`config.mk`:
```
export PLATFORM = ihp-sg13g2
export DESIGN_NAME = gpio_in_conditioner_flat
export DESIGN_NICKNAME = d
export VERILOG_FILES = /design/src/rtl/gpio_in_conditioner_if.sv /design/src/rtl/gpio_in_conditioner.sv /design/src/flat_wrapper.sv
export SDC_FILE = /design/constraint.sdc
export NUM_CORES = 1
export LEC_CHECK = 0
export ABC_AREA = 1
export BUFFER_PORTS_ARGS = -buffer_cell sg13g2_buf_2
export CAP_MARGIN = 40
export CORE_ASPECT_RATIO = 0.7
export CORE_MARGIN = 20
export CORE_UTILIZATION = 45
export CTS_CLUSTER_SIZE = 4
export DETAILED_ROUTE_END_ITERATION = 7
export GPL_ROUTABILITY_DRIVEN = 1
export HOLD_SLACK_MARGIN = 0.1
export PLACE_DENSITY = 0.71
export SLEW_MARGIN = 20
export SYNTH_ARGS = -nofsm -noshare
export SYNTH_HDL_FRONTEND = slang
export SYNTH_SLANG_ARGS = --single-unit
```
`constraint.sdc`:
```
create_clock -name HCLK -period 3.6 [get_ports HCLK]
set_clock_uncertainty 0.1 [all_clocks]
set_input_delay 0.36 -clock HCLK [delete_from_list [all_inputs] [get_ports HCLK]]
set_output_delay 0.36 -clock HCLK [all_outputs]
set_load 0.02 [all_outputs]
```
`src/rtl/gpio_in_conditioner_if.sv`:
```
// rtl/gpio_in_conditioner_if.sv - configuration, pad and status bundle for gpio_in_conditioner
interface gpio_in_conditioner_if #(
  parameter int WIDTH      = 16,
  parameter int PRESCALE_W = 16
);
  logic [WIDTH-1:0]      PAD_IN;
  logic [PRESCALE_W-1:0] PRESCALE;
  logic [WIDTH-1:0]      DB_EN;
  logic [WIDTH-1:0]      RISE_EN;
  logic [WIDTH-1:0]      FALL_EN;
  logic [WIDTH-1:0]      IRQ_MASK;
  logic [WIDTH-1:0]      IRQ_CLR;
  logic [WIDTH-1:0]      GPIOIN;
  logic [WIDTH-1:0]      IRQ_PEND;
  logic                  IRQ;

  modport master (
    output PAD_IN, PRESCALE, DB_EN, RISE_EN, FALL_EN, IRQ_MASK, IRQ_CLR,
    input  GPIOIN, IRQ_PEND, IRQ
  );

  modport slave (
    input  PAD_IN, PRESCALE, DB_EN, RISE_EN, FALL_EN, IRQ_MASK, IRQ_CLR,
    output GPIOIN, IRQ_PEND, IRQ
  );
endinterface

```
`src/rtl/gpio_in_conditioner.sv`:
```
// rtl/gpio_in_conditioner.sv - per-pin sync, debounce, edge detect and sticky IRQ pending
module gpio_in_conditioner #(
  parameter int WIDTH      = 16,
  parameter int PRESCALE_W = 16,
  parameter int DB_COUNT   = 4
) (
  input  logic                  HCLK,
  input  logic                  HRESET,
  gpio_in_conditioner_if.slave  bus
);
  localparam int CNT_W = (DB_COUNT > 1) ? $clog2(DB_COUNT) : 1;
  localparam logic [CNT_W-1:0] CNT_LAST = CNT_W'(DB_COUNT - 1);

  logic [WIDTH-1:0]            s1_q, s1_d;
  logic [WIDTH-1:0]            s2_q, s2_d;
  logic [WIDTH-1:0]            gpio_q, gpio_d;
  logic [WIDTH-1:0]            prev_q, prev_d;
  logic [WIDTH-1:0]            pend_q, pend_d;
  logic [PRESCALE_W-1:0]       pcnt_q, pcnt_d;
  logic [WIDTH-1:0][CNT_W-1:0] cnt_q, cnt_d;
  logic                        tick;
  logic [WIDTH-1:0]            rise, fall;

  always_comb begin
    s1_d   = bus.PAD_IN;
    s2_d   = s1_q;
    prev_d = gpio_q;
    gpio_d = gpio_q;
    cnt_d  = cnt_q;

    // Equality compare: a PRESCALE drop below pcnt lets pcnt wrap round to it.
    tick   = (pcnt_q == bus.PRESCALE);
    pcnt_d = tick ? '0 : pcnt_q + PRESCALE_W'(1);

    for (int i = 0; i < WIDTH; i++) begin
      if (!bus.DB_EN[i]) begin
        gpio_d[i] = s2_q[i];
        cnt_d[i]  = '0;
      end else if (s2_q[i] == gpio_q[i]) begin
        cnt_d[i]  = '0;
      end else if (tick) begin
        if (cnt_q[i] == CNT_LAST) begin
          gpio_d[i] = s2_q[i];
          cnt_d[i]  = '0;
        end else begin
          cnt_d[i]  = cnt_q[i] + CNT_W'(1);
        end
      end
    end

    rise   = gpio_q & ~prev_q;
    fall   = ~gpio_q & prev_q;
    // Set terms OR'd in after the clear so a coincident edge keeps the flag.
    pend_d = (pend_q & ~bus.IRQ_CLR) | (rise & bus.RISE_EN) | (fall & bus.FALL_EN);
  end

  always_ff @(posedge HCLK or posedge HRESET) begin
    if (HRESET) begin
      s1_q   <= '0;
      s2_q   <= '0;
      gpio_q <= '0;
      prev_q <= '0;
      pend_q <= '0;
      pcnt_q <= '0;
      cnt_q  <= '0;
    end else begin
      s1_q   <= s1_d;
      s2_q   <= s2_d;
      gpio_q <= gpio_d;
      prev_q <= prev_d;
      pend_q <= pend_d;
      pcnt_q <= pcnt_d;
      cnt_q  <= cnt_d;
    end
  end

  assign bus.GPIOIN   = gpio_q;
  assign bus.IRQ_PEND = pend_q;
  assign bus.IRQ      = |(pend_q & bus.IRQ_MASK);
endmodule

```
`src/flat_wrapper.sv`:
```
// flat-port wrapper written by rule: the top's interface ports become plain ports
module gpio_in_conditioner_flat 
#(
  parameter int WIDTH      = 16,
  parameter int PRESCALE_W = 16,
  parameter int DB_COUNT   = 4
)
  (HCLK, HRESET, bus_PAD_IN, bus_PRESCALE, bus_DB_EN, bus_RISE_EN, bus_FALL_EN, bus_IRQ_MASK, bus_IRQ_CLR, bus_GPIOIN, bus_IRQ_PEND, bus_IRQ);
  gpio_in_conditioner_if #(.WIDTH(WIDTH), .PRESCALE_W(PRESCALE_W)) bus_i ();
  input  logic HCLK;
  input  logic HRESET;
  input wire logic [$bits(bus_i.PAD_IN)-1:0] bus_PAD_IN;
  input wire logic [$bits(bus_i.PRESCALE)-1:0] bus_PRESCALE;
  input wire logic [$bits(bus_i.DB_EN)-1:0] bus_DB_EN;
  input wire logic [$bits(bus_i.RISE_EN)-1:0] bus_RISE_EN;
  input wire logic [$bits(bus_i.FALL_EN)-1:0] bus_FALL_EN;
  input wire logic [$bits(bus_i.IRQ_MASK)-1:0] bus_IRQ_MASK;
  input wire logic [$bits(bus_i.IRQ_CLR)-1:0] bus_IRQ_CLR;
  output wire logic [$bits(bus_i.GPIOIN)-1:0] bus_GPIOIN;
  output wire logic [$bits(bus_i.IRQ_PEND)-1:0] bus_IRQ_PEND;
  output wire logic [$bits(bus_i.IRQ)-1:0] bus_IRQ;
  assign bus_i.PAD_IN = bus_PAD_IN;
  assign bus_i.PRESCALE = bus_PRESCALE;
  assign bus_i.DB_EN = bus_DB_EN;
  assign bus_i.RISE_EN = bus_RISE_EN;
  assign bus_i.FALL_EN = bus_FALL_EN;
  assign bus_i.IRQ_MASK = bus_IRQ_MASK;
  assign bus_i.IRQ_CLR = bus_IRQ_CLR;
  assign bus_GPIOIN = bus_i.GPIOIN;
  assign bus_IRQ_PEND = bus_i.IRQ_PEND;
  assign bus_IRQ = bus_i.IRQ;
  gpio_in_conditioner #(.WIDTH(WIDTH), .PRESCALE_W(PRESCALE_W), .DB_COUNT(DB_COUNT)) u_core (.HCLK(HCLK), .HRESET(HRESET), .bus(bus_i));
endmodule
```
# Word-level counts from Yosys, hierarchy flattened
# Cells that the tools add are included.
word_totals:
  reg_bits: 128
  latch_bits: 0
  ramBits: 0
  rom_bits: 0
  inputBits: 114
  n_memories: 0
op_classes:
  add_sub_neg: 17
  multipliers: 0
  div: 0
  order_cmp: 0
  n_eq_ne: 97
  n_shift: 0
  muxes: 129
  bitwise: 11
  reduce_logical: 17
ops:
  columns: ["op", "n"]
  rows:
  - ["2-bit 2-to-1 mux", 64]
  - ["16-bit bitwise AND", 6]
  - ["1-bit 2-to-1 mux", 64]
  - ["2-bit by 1-bit inequality test with 1-bit output, second input constant", 32]
  - ["3-bit by 1-bit inequality test with 1-bit output, second input constant", 16]
  - ["16-bit NOT", 3]
  - ["3-bit AND reduction", 16]
  - ["2-bit by 1-bit adder with 2-bit output, second input constant", 16]
  - ["2-bit == test, second input constant", 16]
  - ["2-bit inequality test, second input constant", 16]
  - ["16-bit OR", 2]
  - ["16-bit by 1-bit adder with 16-bit output, second input constant", 1]
  - ["1-bit == test", 16]
  - ["16-bit == test", 1]
  - ["16-bit 2-to-1 mux", 1]
  - ["16-bit OR reduction", 1]

# Depth between registers and ports, before layout
# Gate-level depths: netlist of run 1.
logic_depth:
  word_depth: 5
  depth_mapped: 11

# Least setup slack after synthesis of run 1
# OpenSTA, ideal clock, no wires.
synth_timing:
  path_kind: "input-to-reg"
  start: "input bus_PRESCALE[6]"
  end: "register u_core.cnt_q[21] in the netlist's numbering"
  setup_time_ns: 0.129
  t_arrival_ns: 1.225
  t_required_ns: 3.371
  setup_slack_ns: 2.146
  stages: 10
  path_buffers: 2
  cell_sequence: "inv_1 > a22oi_1 > nand4_1 > nor4_1 > nand2_1 > buf_1 > buf_1 > nor2_1 > nor2_1 > nor3_1"
synth_via:
  elab_chain_len: 2
synth_lines:
  columns: ["element", "line", "source"]
  rows:
  - ["from (decl)", "flat_wrapper.sv:13", "input wire logic [$bits(bus_i.PRESCALE)-1:0] bus_PRESCALE;"]
  - ["16-bit == test", "gpio_in_conditioner.sv:32", "tick = (pcnt_q == bus.PRESCALE);"]
  - ["3-bit by 1-bit inequality test with 1-bit output (no line)", null, null]
  - ["to (signal assigned)", "gpio_in_conditioner.sv:73", "cnt_q <= cnt_d;"]
  - ["to (decl)", "gpio_in_conditioner.sv:20", "logic [WIDTH-1:0][CNT_W-1:0] cnt_q, cnt_d;"]
# Every way passes these cells.
# A chain may end at the register's enable or synchronous reset.

# Worst setup path after layout of run 1
layout_timing:
  start: "register u_core.pcnt_q[2]"
  end: "register u_core.cnt_q[13] in the netlist's numbering"
layout_via:
  elab_chain_len: 2
layout_lines:
  columns: ["element", "line", "source"]
  rows:
  - ["from (decl)", "gpio_in_conditioner.sv:19", "logic [PRESCALE_W-1:0] pcnt_q, pcnt_d;"]
  - ["from (signal assigned)", "gpio_in_conditioner.sv:72", "pcnt_q <= pcnt_d;"]
  - ["16-bit == test", "gpio_in_conditioner.sv:32", null]
  - ["3-bit by 1-bit inequality test with 1-bit output (no line)", null, null]
# Every way passes these cells.

==> impl_metrics.toml, run 1 <==
[synth]
synthesis.instances = 530
synth_seq_cells = 128
synthFlopType = "dfrbpq_1"
avgSynthCellArea_sq_um = 18.49
yosys.area.top_type = "dfrbpq_1"
seq_area_frac_synth_pct = 63.98
syn_area_sq_um = 9801
synth_top_area_share_pct = 63.98
syn-num-nets = 644
yosysWarnings = 1
ys_top_cells_by_area = "dfrbpq_1 (64%), nor2_1 (4.6%), nand3_1 (4.4%)"
synthDistinctLibCells = 25

[floorplan]
io_pins = 147
die_w_um = 216.4
core_sq_um = 20640
start_util_pct = 47.48
core.rowCount = 31
die_area_sq_um = 35380
dieHeight_um = 163.5
taps = 0

[worst_hold_path]
min_path_type = "flip-flop to flip-flop"
min_from = "u_core.s1_q[1]"
worstHoldEndpoint = "u_core.s2_q[1]"
hold_depth = 0

[detailed_routing]
drc = 0
wl_metal3_mm = 9.226
first_iter_violations = 183
routed-wl-metal4_um = 597
wire_per_inst_um = 26.10
wl_mm = 21.35
metal2Wirelength_mm = 11.52
routed_via_density = 5.638
via_count = 4612
drt_pre_antenna_iters = 5
ant_nets = 0

[global_routing]
grt_usage_pct = 8.217
grt_pass1_vias = 5008
overflow = 0
grt_pass1_wl_mm = 33.50
antenna_found_initial = 0
grt_max_degree = 17

[timing]
fin_crit_ps = 1769
setup_viol = 0
period_share_pct = 49.13
drv_slew = 0
worst_slack_ps = 1831
fmax_ghz = 0.5654
hold_viol = 0
tightest_slew_ps = 273.3
drv_fanout = 1
rsz0062_at_grt = "false"
max_slew_margin_pct = 89.10
setup_tns_ps = 0

[run]
cap_violations = 0

[finish]
finalNetCount = 934
layout_commonest_cell = "buf_2"
n_fill_cell = 923
drive_above_1_share_pct = 24.69
final_cell_mix = "buf_2 (146), dfrbpq_1 (128), dlygate4sd3_1 (71), nor2_1 (62), nand2_1 (55)"
syn2layout_area_growth_pct = 42.32
antenna_cells = 0

[placement]
post-place-ws_ps = 1650
place_congestion = 0.5765
io_buffer_count = 146
post-dp-hpwl_mm = 15.52

[clock_tree]
clk_latency_ps = 360
cts_buffer_depth = 3
post-cts-setup-buffers = 0
cts_tree = "built"
cts.clk_slew.worst_paths_ps = 20
cts_root_buffer = "buf_8"
cts.sinks = 128
cts_made_buffers = 49
htreeDepth = 5

[critical_path]
ff2ff_setup_slack_ps = 1830
cp-end-kind = "flip-flop"
path_max_fanout = 8
startpoint_type = "flip-flop"
reg2reg_depth = 11
worst-endpoint-required_ps = 3730
cp.arrival_ps = 1900
r2r-start = "u_core.pcnt_q[2]"
criticalPathCategory = "flip-flop to flip-flop"
r2r-end = "u_core.cnt_q[13]"

[power]
ir_drop_mv = 4.837
powerDensity_nw_per_um2 = 302.2
leakage_nw = 545.7

[outcome]
violations = "fanout limit"
status = "finished with violations"
-- flip-flops by register name (all words and copies together), names as in the netlist --
signal / count
u_core.cnt_q: 32
u_core.bus.GPIOIN: 16
u_core.bus.IRQ_PEND: 16
u_core.pcnt_q: 16
u_core.prev_q: 16
u_core.s1_q: 16
u_core.s2_q: 16
-- how the worst max path moves through the flow --
| stage | to | startpoint | slack (ps) |
|---|---|---|---|
| 2_1_floorplan | u_core.bus.GPIOIN[0] | HRESET | 740 |
| 3_3_place_gp | u_core.cnt_q[21] | bus_PRESCALE[6] | 1760 |
| 3_5_place_dp | u_core.cnt_q[13] | bus_PRESCALE[6] | 1650 |
| 4_1_cts | u_core.cnt_q[13] | u_core.pcnt_q[2] | 1790 |
| 5_1_grt | u_core.cnt_q[13] | u_core.pcnt_q[2] | 1610 |
| 6_report | u_core.cnt_q[13] | u_core.pcnt_q[2] | 1830 |
-- repair_timing --
| action | CTS | global route |
|---|---|---|
| endpoints found under the hold margin | 83 | 2 |
| setup endpoints to repair | 0 | 0 |
| hold buffers | 69 | 2 |
| resized for setup | 0 | 0 |
-- critical path, stage by stage (launching register included) --
cell and delay [ps]:
dfrbpq_1 200, inv_1 80, a22oi_1 90, nand4_1 120, nor4_1 130, nand2_1 100
buf_1 170, buf_1 170, buf_1 170, nor2_1 140, nor2_1 70, nor3_1 90
-- through the flow --
stage | instances | util, % | area [sq um] | power (mW) | hold WS (ps)
2_1_floorplan | 530 | - | 9801 | 2.229 | 83.58
3_3_place_gp | 698 | 54.67 | 11290 | 2.336 | 84.13
3_5_place_dp | 698 | 54.67 | 11290 | 2.344 | 84.22
4_1_cts | 816 | 67.42 | 13920 | 4.227 | 100.2
5_1_grt | 818 | 67.57 | 13950 | 4.335 | 106.4
6_report | 818 | 67.57 | 13950 | 4.216 | 97.13
-- cells in the mapped netlist, types with 3 or more instances --
cell type	n
nand3_1	48
a22oi_1	4
nor2_1	62
xnor2_1	9
a221oi_1	4
dfrbpq_1	128
buf_1	7
nand4_1	5
and2_1	14
o21ai_1	31
xor2_1	19
nor3_2	3
nor3_1	43
inv_1	52
nand2_1	55
nand3b_1	17
nand2b_1	17
-- kinds of logic (layout without fill, tap and decap cells) --
kind of cell / count (synthesis) / in the layout / synth area share, %
simple gates: 273 / 273 / 24.25
flops: 128 / 128 / 63.98
buf+inv: 59 / 347 / 3.406
compound gates: 42 / 42 / 4.219
xor+xnor: 28 / 28 / 4.147
-- power breakdown --
group | internal (mW) | total, mW | switching [mW]
clock | 1.31 | 1.82 | 0.510
sequential | 2.03 | 2.08 | 0.0544
combinational | 0.168 | 0.308 | 0.140
-- layout make-up --
type | count | area (sq um) | area share, %
flip-flops and latches | 128 | 6271 | 44.95
multi-input cells | 343 | 3197 | 22.92
inverters | 52 | 283.0 | 2.029
repair buffers | 246 | 2694 | 19.32
clock buffers | 49 | 1504 | 10.78
-- per-layer routing --
| layer | vias to the layer above | GRT usage, % | share of wire, % |
|---|---|---|---|
| Metal1 | 2448 | - | - |
| Metal2 | 2084 | 20.90 | 54 |
| Metal3 | 80 | 12.67 | 43 |
| Metal4 | 0 | 0.4233 | 2.8 |
| Metal5 | - | 0 | 0 |
Power figures use the tool's default switching activity.
==> run 2: changes to the inputs <==
PLACE_DENSITY = 0.74   (was 0.71)
clock period = 1.62 ns   (was 3.6 ns; I/O delays follow)
==> impl_metrics.toml, run 2 (synthesis results as in run 1) <==
[placement]
place_congestion = 0.6055
io_buffer_count = 146
post-dp-hpwl_mm = 15.64
post-place-ws_ps = -7.016

[power]
powerDensity_nw_per_um2 = 660.1
switchingPower_mw = 1.626
p_clk_share_pct = 43.2
p_comb_share_pct = 7.8
ir_drop_mv = 9.250
leakage_nw = 530.0
seqPwrFrac_pct = 49.0
p_sw_share_pct = 17.18
internal-power_mw = 7.839
power_mw = 9.466

[detailed_routing]
wl_mm = 22.32
wire_per_inst_um = 26.38
drt_pre_antenna_iters = 4
highest_layer = "Metal5"
routed_via_density = 5.596
drc = 0
wl_metal3_mm = 9.856
via_count = 4734
first_iter_violations = 192
metal2Wirelength_mm = 12.12
ant_nets = 0
routed-wl-metal4_um = 329

[critical_path]
path_cells = "nand2_2, nor3_2, nand4_1, nor3_2, nand4_1, nor3_2, nand2_2, nand2b_2, nor2b_2"
cp_top_family = "simple AND/OR/NAND/NOR gates"
worst-path-buf-inv = 0
cp.arrival_ps = 1700
crit_path_frequent_cell = "nor3_2"
cp-end-kind = "flip-flop"
startpoint_type = "flip-flop"
path_max_fanout = 4
criticalPathCategory = "flip-flop to flip-flop"
worst-endpoint-required_ps = 1760
slowest_stage = "nand4_1"
worst_path_largest_cell_delay_ps = 200
ff2ff_setup_slack_ps = 60

[finish]
antenna_cells = 0
final_cell_mix = "buf_2 (158), dfrbpq_1 (125), dlygate4sd3_1 (80), nor2_1 (57), nand2_1 (54)"
layout_commonest_cell = "buf_2"
syn2layout_area_growth_pct = 46.32
finalNetCount = 962
drive_above_1_share_pct = 27.30
regMostFlops = "u_core.cnt_q"
n_fill_cell = 888
largest_reg_flops = 32

[clock_tree]
cts.sinks = 128
clk_latency_ps = 370
cts_tree = "built"
htreeDepth = 5
cts_made_buffers = 49
cts.clk_slew.worst_paths_ps = 20
cts_root_buffer = "buf_8"
cts_buffer_depth = 3

[global_routing]
antenna_found_initial = 0
grt_pass1_vias = 5021
grt_max_degree = 17
overflow = 0
grt_usage_pct = 8.517
grt_pass1_wl_mm = 34.61

[timing]
setup_viol = 0
rsz0062_at_grt = "true"
hold_viol = 0
fin_crit_ps = 1565
drv_fanout = 1
worst_slack_ps = 55.12
period_share_pct = 96.60
fmax_ghz = 0.6390
drv_slew = 0
max_slew_margin_pct = 85.70
tightest_slew_ps = 358.7

[floorplan]
die_area_sq_um = 35380
core_sq_um = 20640
io_pins = 147
die_w_um = 216.4
dieHeight_um = 163.5
taps = 0
core.rowCount = 31
start_util_pct = 47.48

[worst_hold_path]
min_path_type = "flip-flop to flip-flop"

[outcome]
violations = "fanout limit"
status = "finished with violations"

[run]
cap_violations = 0
## run 2: cell count changes in the layout (fill, tap and decap cells not counted), sizes merged
cell and delta:
buf +19, dlygate4sd3 +9
## run 2: cell type report
cell class              instances  area (sq um)  area share (%)
repair buffers                274          3017           21.04
flip-flops and latches        128          6276           43.76
multi-input cells             343          3255           22.70
inverters                      52         288.5           2.012
clock buffers                  49          1504           10.49
## run 2: final timing paths
check | end | cells after the start | from
max reg2reg | u_core.pcnt_q[15] | 9 | u_core.pcnt_q[0]
min reg2reg | u_core.s2_q[13] | 0 | u_core.s1_q[13]
max in group asynchronous | u_core.s2_q[1] | 5 | HRESET
max | u_core.pcnt_q[15] | 9 | u_core.pcnt_q[0]
min in group asynchronous | u_core.s2_q[9] | 3 | HRESET
min | u_core.s2_q[13] | 0 | u_core.s1_q[13]
## run 2: worst register-to-register path, stage by stage, from the launching register on
cell      delay, ps
dfrbpq_2        190
nand2_2          60
nor3_2          150
nand4_1         170
nor3_2          170
nand4_1         200
nor3_2          190
nand2_2          90
nand2b_2         30
nor2b_2          90
## run 2: repair_timing
action | in CTS | in global routing
pin swaps | 1 | 12
hold endpoints to repair | 98 | 0
setup endpoints to repair | 1 | 48
hold buffers | 80 | 0
setup buffers | 1 | 10
gates resized for setup | 0 | 18
## run 2: stage by stage
step / utilization (%) / TNS [ps] / cells / hold slack (ps) / cell area, sq um
6_report: 69.47 / 0 / 846 / 97.17 / 14340
3_3_place_gp: 55.12 / 0 / 706 / 84.98 / 11380
4_1_cts: 68.77 / 0 / 836 / 105.4 / 14200
5_1_grt: 69.47 / -179.7 / 846 / 110.1 / 14340
2_1_floorplan: - / 0 / 530 / 83.58 / 9803
3_5_place_dp: 55.12 / -7.016 / 706 / 84.49 / 11380
## run 2: routing by layer
metal	global-route usage [%]	vias to the layer above
Metal5	0	-
Metal1	-	2504
Metal4	0	2
Metal2	21.66	2154
Metal3	13.46	74
## run 2: power groups by stage
stage / Sequential, mW / Combinational (mW) / Clock [mW]
finish: 4.64 / 0.735 / 4.09
global route: 4.66 / 0.798 / 4.27
CTS: 4.63 / 0.722 / 4.10
detailed placement: 4.66 / 0.555 / 0
global placement: 4.65 / 0.536 / 0
floorplan: 4.69 / 0.249 / 0
==> run 3: changes to the inputs <==
CORE_UTILIZATION = 48   (was 45)
GPL_TIMING_DRIVEN = 0   (was not set)
PLACE_DENSITY = 0.78   (was 0.74)
==> impl_metrics.toml, run 3 (synthesis results as in run 1) <==
[finish]
syn2layout_area_growth_pct = 48.28
fin_cells = 845
layout_commonest_cell = "buf_2"
utilization_pct = 75.21
finalNetCount = 961
final_cell_mix = "buf_2 (147), dfrbpq_1 (121), dlygate4sd3_1 (76), nor2_1 (55), nand2_1 (54)"
largest_reg_flops = 32
drive_above_1_share_pct = 28.28
antenna_cells = 0
regMostFlops = "u_core.cnt_q"

[clock_tree]
cts_made_buffers = 49
cts_tree = "built"
cts.sinks = 128
clk_latency_ps = 360
cts.clk_slew.worst_paths_ps = 20
htreeDepth = 5
cts_root_buffer = "buf_8"
cts_buffer_depth = 3

[detailed_routing]
routed-wl-metal4_um = 585
ant_nets = 0
highest_layer = "Metal4"
first_iter_violations = 173
routed_via_density = 5.685
via_count = 4804
wl_metal3_mm = 10.08
wl_mm = 22.90
drt_pre_antenna_iters = 4
drc = 0
metal2Wirelength_mm = 12.24
wire_per_inst_um = 27.11

[critical_path]
worst-path-buf-inv = 0
r2r-end = "u_core.pcnt_q[15]"
path_max_fanout = 4
worst_path_largest_cell_delay_ps = 200
reg2reg_depth = 9
path_cells = "nand2_2, nor3_2, nand4_1, nor3_2, nand4_1, nor3_2, nand2_2, nand2b_2, nor2b_2"
slowest_stage = "dfrbpq_2"
criticalPathCategory = "flip-flop to flip-flop"
r2r-start = "u_core.pcnt_q[0]"
ff2ff_setup_slack_ps = 70
worst-endpoint-required_ps = 1760
cp_top_family = "simple AND/OR/NAND/NOR gates"
cp_num_cells = 9
startpoint_type = "flip-flop"
crit_path_frequent_cell = "nor3_2"
cp.arrival_ps = 1690
cp-end-kind = "flip-flop"

[worst_hold_path]
hold_depth = 0
min_path_type = "flip-flop to flip-flop"
worstHoldEndpoint = "u_core.s2_q[1]"
min_from = "u_core.s1_q[1]"

[floorplan]
core.rowCount = 30
start_util_pct = 50.72
taps = 0
core_sq_um = 19320
die_area_sq_um = 33630
dieHeight_um = 159.6
io_pins = 147
die_w_um = 210.8

[outcome]
violations = "fanout limit"
status = "finished with violations"

[timing]
fin_crit_ps = 1550
period_share_pct = 95.71
max_slew_margin_pct = 86.85
worst_slack_ps = 69.51
fmax_ghz = 0.6450
drv_slew = 0
hold_viol = 0
drv_fanout = 1
setup_viol = 0
rsz0062_at_grt = "true"
tightest_slew_ps = 329.8

[global_routing]
grt_usage_pct = 8.994
grt_max_degree = 17
overflow = 0
grt_pass1_wl_mm = 34.78
grt_pass1_vias = 5018
antenna_found_initial = 0

[power]
ir_drop_mv = 8.285
powerDensity_nw_per_um2 = 651.7
leakage_nw = 446.2

[run]
cap_violations = 0

[placement]
place_congestion = 0.5880
io_buffer_count = 146
placed_cells = 701
post-place-ws_ps = -208.1
post-dp-hpwl_mm = 15.84
run 3: cell count changes in the layout (fill, tap and decap cells not counted), sizes merged:
| cell | change |
|---|---|
| buf | +3 |
| dlygate4sd3 | -4 |
run 3: cell type report:
class	count	area, sq um
repair buffers	266	3001
flip-flops and latches	128	6283
plain buffers	7	168.7
multi-input cells	343	3277
clock buffers	49	1504
fillers	736	4790
inverters	52	299.4
run 3: report_power, final:
group / switching (mW) / internal, mW
clock: 1.17 / 2.92
combinational: 0.331 / 0.403
sequential: 0.133 / 4.52
total: 1.63 / 7.84
run 3: stage by stage:
step	area, sq um	hold WS [ps]	TNS, ps	power, mW
5_1_grt	14530	106.0	-430.6	9.716
3_3_place_gp	11130	84.03	-51610	5.182
3_5_place_dp	11310	84.22	-5351	5.209
2_1_floorplan	9803	83.58	0	4.936
6_report	14530	97.79	0	9.471
4_1_cts	14120	100.3	0	9.445
run 3: worst max path at each step:
stage / from / endpoint
after global routing: u_core.pcnt_q[0] / u_core.pcnt_q[15]
after CTS: u_core.pcnt_q[2] / u_core.cnt_q[21]
after detailed placement: u_core.pcnt_q[2] / u_core.bus.GPIOIN[3]
final: u_core.pcnt_q[0] / u_core.pcnt_q[15]
after floorplan: HRESET / u_core.bus.GPIOIN[0]
after global placement: HRESET / u_core.bus.IRQ_PEND[3]
run 3: worst register-to-register path, delay by kind of cell (launching register included):
family        cells  stage delay, ps
flops             1             200
simple gates      9            1140
run 3: layer usage:
metal / vias to the layer above / global-route usage, %
Metal5: - / 0
Metal4: 0 / 0.07868
Metal3: 98 / 14.63
Metal2: 2210 / 22.11
Metal1: 2496 / -
run 3: repair_timing:
item                       in CTS  in global routing
pin swaps                       2                 18
setup buffers                   2                 18
setup endpoints to repair      43                 52
gates resized for setup        15                 44
hold endpoints to repair       92                  0
hold buffers                   76                  0
gates cloned                    0                  0
